### src/rtl/mul_control_if.sv
// Control/status bundle between mul_control and the multiplier datapath/top level.
// With MUL_BUSY_ERR_EN defined the bundle also carries the sticky err flag.
interface mul_control_if;
    logic       run;
    logic       lsb;
    logic       w_ctrl;
    logic       addu_ctrl;
    logic       srl_ctrl;
    logic       busy;
    logic       ready;
    logic       done;
    // Debug view of the sequencer state: 0 IDLE, 1 LOAD, 2 CALC, 3 DONE
    logic [1:0] state;
`ifdef MUL_BUSY_ERR_EN
    logic       err;

    modport master (
        input  run, lsb,
        output w_ctrl, addu_ctrl, srl_ctrl, busy, ready, done, state, err
    );
    modport slave (
        output run, lsb,
        input  w_ctrl, addu_ctrl, srl_ctrl, busy, ready, done, state, err
    );
`else
    modport master (
        input  run, lsb,
        output w_ctrl, addu_ctrl, srl_ctrl, busy, ready, done, state
    );
    modport slave (
        output run, lsb,
        input  w_ctrl, addu_ctrl, srl_ctrl, busy, ready, done, state
    );
`endif
endinterface

### src/rtl/mul_control.sv
// Shift-add unsigned multiplier sequencer: IDLE -> LOAD -> CALC (WIDTH cycles) -> DONE.
// Optional MUL_BUSY_ERR_EN adds a sticky err flag for run edges that arrive while busy.
//
// Handshake: an operation starts on a rising edge of bus.run seen in IDLE. Edges seen
// in LOAD/CALC/DONE are dropped, not queued. bus.ready rises on the edge that ends DONE
// and stays high until the next accepted start; bus.done pulses for the DONE cycle.
module mul_control #(
    parameter int WIDTH = 32
) (
    input  logic          clk,
    input  logic          reset,
    mul_control_if.master bus
);
    localparam int CNT_W = $clog2(WIDTH);
    localparam logic [CNT_W-1:0] CNT_LAST = CNT_W'(WIDTH - 1);

    typedef enum logic [1:0] {
        IDLE = 2'd0,
        LOAD = 2'd1,
        CALC = 2'd2,
        DONE = 2'd3
    } state_t;

    state_t           state_q, state_d;
    logic [CNT_W-1:0] cnt_q, cnt_d;
    logic             run_q;
    logic             ready_q, ready_d;
    logic             start;

    logic             w_ctrl;
    logic             addu_ctrl;
    logic             srl_ctrl;
    logic             busy;
    logic             done;

    assign start = bus.run & ~run_q;

    always_ff @(posedge clk) begin
        if (reset) begin
            state_q <= IDLE;
            cnt_q   <= '0;
            run_q   <= 1'b0;
            ready_q <= 1'b0;
        end else begin
            state_q <= state_d;
            cnt_q   <= cnt_d;
            run_q   <= bus.run;
            ready_q <= ready_d;
        end
    end

    // Strobes are decoded from the current state (and lsb in CALC) so the datapath
    // acts on them in the same cycle.
    always_comb begin
        state_d   = state_q;
        cnt_d     = cnt_q;
        ready_d   = ready_q;
        w_ctrl    = 1'b0;
        addu_ctrl = 1'b0;
        srl_ctrl  = 1'b0;
        busy      = 1'b0;
        done      = 1'b0;
        unique case (state_q)
            IDLE: begin
                if (start) begin
                    state_d = LOAD;
                    ready_d = 1'b0;
                end
            end
            LOAD: begin
                w_ctrl  = 1'b1;
                busy    = 1'b1;
                cnt_d   = '0;
                state_d = CALC;
            end
            CALC: begin
                busy      = 1'b1;
                srl_ctrl  = 1'b1;
                addu_ctrl = bus.lsb;
                // Counter holds on the last iteration so it never wraps.
                if (cnt_q == CNT_LAST) begin
                    state_d = DONE;
                end else begin
                    cnt_d = cnt_q + 1'b1;
                end
            end
            DONE: begin
                done    = 1'b1;
                ready_d = 1'b1;
                state_d = IDLE;
            end
            default: begin
                state_d = IDLE;
            end
        endcase
    end

`ifdef MUL_BUSY_ERR_EN
    logic err_q, err_d;

    always_comb begin
        err_d = err_q;
        if (start) begin
            err_d = (state_q != IDLE);
        end
    end

    always_ff @(posedge clk) begin
        if (reset) begin
            err_q <= 1'b0;
        end else begin
            err_q <= err_d;
        end
    end

    assign bus.err = err_q;
`endif

    assign bus.w_ctrl    = w_ctrl;
    assign bus.addu_ctrl = addu_ctrl;
    assign bus.srl_ctrl  = srl_ctrl;
    assign bus.busy      = busy;
    assign bus.done      = done;
    assign bus.ready     = ready_q;
    assign bus.state     = state_q;

endmodule

### src/flat_wrapper.sv
// flat-port wrapper written by rule: the top's interface ports become plain ports
module mul_control_flat 
#(
    parameter int WIDTH = 32
)
  (clk, reset, bus_run, bus_lsb, bus_w_ctrl, bus_addu_ctrl, bus_srl_ctrl, bus_busy, bus_ready, bus_done, bus_state);
  mul_control_if bus_i ();
  input  logic clk;
  input  logic reset;
  input wire logic [$bits(bus_i.run)-1:0] bus_run;
  input wire logic [$bits(bus_i.lsb)-1:0] bus_lsb;
  output wire logic [$bits(bus_i.w_ctrl)-1:0] bus_w_ctrl;
  output wire logic [$bits(bus_i.addu_ctrl)-1:0] bus_addu_ctrl;
  output wire logic [$bits(bus_i.srl_ctrl)-1:0] bus_srl_ctrl;
  output wire logic [$bits(bus_i.busy)-1:0] bus_busy;
  output wire logic [$bits(bus_i.ready)-1:0] bus_ready;
  output wire logic [$bits(bus_i.done)-1:0] bus_done;
  output wire logic [$bits(bus_i.state)-1:0] bus_state;
  assign bus_i.run = bus_run;
  assign bus_i.lsb = bus_lsb;
  assign bus_w_ctrl = bus_i.w_ctrl;
  assign bus_addu_ctrl = bus_i.addu_ctrl;
  assign bus_srl_ctrl = bus_i.srl_ctrl;
  assign bus_busy = bus_i.busy;
  assign bus_ready = bus_i.ready;
  assign bus_done = bus_i.done;
  assign bus_state = bus_i.state;
  mul_control #(.WIDTH(WIDTH)) u_core (.clk(clk), .reset(reset), .bus(bus_i));
endmodule
### config.mk
export PLATFORM = asap7
export DESIGN_NAME = mul_control_flat
export DESIGN_NICKNAME = d
export VERILOG_FILES = /design/src/rtl/mul_control_if.sv /design/src/rtl/mul_control.sv /design/src/flat_wrapper.sv
export SDC_FILE = /design/constraint.sdc
export NUM_CORES = 1
export LEC_CHECK = 0
export ABC_AREA = 1
export BUFFER_PORTS_ARGS = -buffer_cell BUFx2_ASAP7_75t_R
export CAP_MARGIN = 10
export CORE_MARGIN = 1
export CORE_UTILIZATION = 40
export CORNER = BC
export CTS_CLUSTER_DIAMETER = 5
export DETAILED_ROUTE_END_ITERATION = 6
export PLACE_DENSITY_LB_ADDON = 0.08
export SLEW_MARGIN = 20
export SYNTH_ARGS = -nofsm -noshare
export SYNTH_HDL_FRONTEND = slang
export SYNTH_SLANG_ARGS = --single-unit
### constraint.sdc
# times in ps, capacitances in fF
create_clock -name clk -period 170 [get_ports clk]
set_input_delay 8.5 -clock clk [delete_from_list [all_inputs] [get_ports clk]]
set_output_delay 8.5 -clock clk [all_outputs]
set_load 1 [all_outputs]
==> impl_metrics.yaml <==
outcome:
  outcome: "completed"
routing:
  wl_m2_um: 52
  drc: 0
  routed-wl-m4_um: 7
  drtAntennaViolNets: 0
  wl_per_cell_um: 1.18
  drtPass1Iterations: 2
  drt-total-wl_um: 125
  vias: 499
  via_per_inst: 4.71
  drtIter0Drc: 6
  wl_m3_um: 59
floorplan:
  start_util_pct: 43.1
  core_area_sq_um: 17.3
  die_area_sq_um: 39.9
  die_h_um: 6.32
  dieWidth_um: 6.32
  rows: 15
  io_pins: 12
run:
  drv_cap: 0
logic_synthesis:
  ys.warnings.count: 1
  synth_area_leaders: "DFFHQNx1, AOI21x1, NOR2x2"
  ys_top_cells_by_count: "DFFHQNx1, INVx1, AOI21x1"
  syn_nets: 61
  yosysMostFrequentCell: "DFFHQNx1"
  synth_top_cell_area_share_pct: 35.2
  synth_cell_types: 21
  yosys.area.top_type: "DFFHQNx1"
  syn_area_sq_um: 7.45
  seq_area_frac_synth_pct: 35.2
  syn-mean-instance-area_sq_um: 0.131
  ys_ff_latch: 9
  synthArstFlopShare_pct: 0
  syn_inst: 57
  ys.flop_type: "DFFHQNx1"
power:
  p_switching_uw: 61.9
  p_per_area_nw_per_um2: 20600
  ir_drop_mv: 4.82
  combPwrFrac_pct: 24.9
  p_leak_uw: 0.00564
  seq_power_share_pct: 45.0
  clock_power_share_pct: 30.1
  p_sw_share_pct: 30.9
  power.internal_uw: 138
grt:
  grt_max_degree: 8
  grt_overflow: 0
  grt_pass1_vias: 496
  track_usage_pct: 4.38
  grt_pass1_wl_um: 218
timing:
  layout_setup_ws_ps: 8.42
  fmax_ghz: 6.19
  finalCriticalPeriod_ps: 162
  final_hold_viol_count: 0
  tns_ps: 0
  timing.slew.headroom_pct: 83.5
  tightest_slew_ps: 52.8
  setup_viol: 0
  layout_worst_path_cycle_share_pct: 95.0
  maxSlewViolCount: 0
  rsz0062_at_grt: "no"
  finalClockSkew_ps: 1.26
  holdWs_ps: 2.94
clocking:
  clk_latency_ps: 28
  cts_buffer_depth: 2
  cts_setup_buffers: 0
  clkSlewWorstSetupHoldPaths_ps: 14
  cts_tree: "built"
  cts_sinks: 9
  cts_resized: 0
  cts_inserted_buffers: 3
  h-tree-depth: 1
  cts_root_buf: "BUFx2"
place:
  dpl-instance-area_sq_um: 9.29
  place_ws_ps: 19.0
  gp_congestion: 0.478
  portBuffers: 11
  hpwl_um: 104
worst_setup_path:
  worst_setup_path_start_kind: "flip-flop"
  crit_fanout: 4
  worstReg2RegEnd: "u_core.cnt_q[0]$_SDFFE_PP0P_"
  crit_path_end_kind: "output port"
  crit_arrival_ps: 153
  r2r_slack_ps: 24
  r2r-start: "u_core.cnt_q[1]$_SDFFE_PP0P_"
  required_ps: 162
  rr_worst_depth: 5
  critPathKind: "reg -> out"
layout:
  drive_gt1_share_pct: 46.1
  area_growth_pct: 30.5
  fin_nets: 81
  stdcell_area_sq_um: 9.72
  antenna_cells: 0
hold_path:
  hold_start: "reset"
  hp-class: "in -> reg"
  whs_path_depth: 3
  hold_end: "u_core.cnt_q[1]$_SDFFE_PP0P_"
[state kept, by name (all words and copies together) (netlist names)]
register / count
u_core.bus.ready: 1
u_core.cnt_q: 5
u_core.bus.state: 2
u_core.run_q: 1
[worst max path at each step]
stage,to,slack (ps),from
floorplan,u_core.cnt_q[0]$_SDFFE_PP0P_,13,u_core.cnt_q[0]$_SDFFE_PP0P_
global placement,u_core.cnt_q[0]$_SDFFE_PP0P_,21,u_core.cnt_q[1]$_SDFFE_PP0P_
detailed placement,u_core.cnt_q[0]$_SDFFE_PP0P_,19,u_core.cnt_q[1]$_SDFFE_PP0P_
CTS,bus_busy,7,u_core.bus.state[0]$_SDFFE_PP0P_
global route,bus_busy,3,u_core.bus.state[0]$_SDFFE_PP0P_
finish,bus_busy,8,u_core.bus.state[0]$_SDFFE_PP0P_
[power groups by stage]
| stage | Clock, uW | Combinational (uW) | Sequential (uW) |
|---|---|---|---|
| after floorplan | 0 | 35.7 | 93.0 |
| after global placement | 0 | 49.4 | 92.8 |
| after detailed placement | 0 | 49.4 | 92.8 |
| after CTS | 61.6 | 50.5 | 90.2 |
| after global routing | 63.7 | 52.5 | 90.4 |
| final | 60.3 | 49.9 | 90.1 |
[cell type report]
class	count	area [sq um]
clock buffer	4	0.292
fill	111	7.55
inverter	10	0.554
multi-input combinational	36	4.08
sequential	9	2.62
tap	30	0.875
timing repair buffer	17	1.30
[layer usage]
metal | vias up | GRT usage (%) | part of all wire [%]
M7 | - | 0 | 0
M6 | 0 | 0 | 0
M5 | 0 | 2.32 | 4.8
M4 | 11 | 1.96 | 5.6
M3 | 14 | 7.90 | 47
M2 | 253 | 9.42 | 42
M1 | 221 | - | -
[worst max-delay path, cell delays in order, from the launching register on]
cell	delay, ps
DFFHQNx1	47
BUFx3	23
NOR2x2	13
INVx2	15
NAND2x2	10
BUFx2	15
[per-stage QoR]
stage / util, % / total power [uW] / cells
2_1_floorplan: - / 129 / 57
3_3_place_gp: 53.8 / 142 / 100
3_5_place_dp: 53.8 / 142 / 100
4_1_cts: 56.3 / 202 / 106
5_1_grt: 56.3 / 207 / 106
6_report: 56.3 / 200 / 106
[placed cells by master, fill, tap and decap left out]
cell type,count
AOI21x1,6
NAND3x1,2
OR4x2,1
NAND2x2,1
INVx4,1
BUFx2,17
DFFHQNx1,9
INVx2,1
BUFx3,4
NAND2x1,1
AND3x1,2
AOI211x1,1
AND2x2,4
INVx5,1
NOR2x2,4
OAI21x1,4
AO21x1,5
NOR2x1,3
OA21x2,1
NOR3x1,1
INVx1,7
[cell families after synthesis]
family,count (synthesis),synth area share [%]
AOI/OAI and AO/OA,17,25.2
buffers and inverters,12,9.98
DFF,9,35.2
and+or+nand+nor,19,29.5
[what timing repair did]
item                       CTS  global route
hold endpoints to repair     3             0
setup endpoints to repair    0             0
hold buffers                 2             0
No activity file was read; power rests on OpenSTA's default activity.
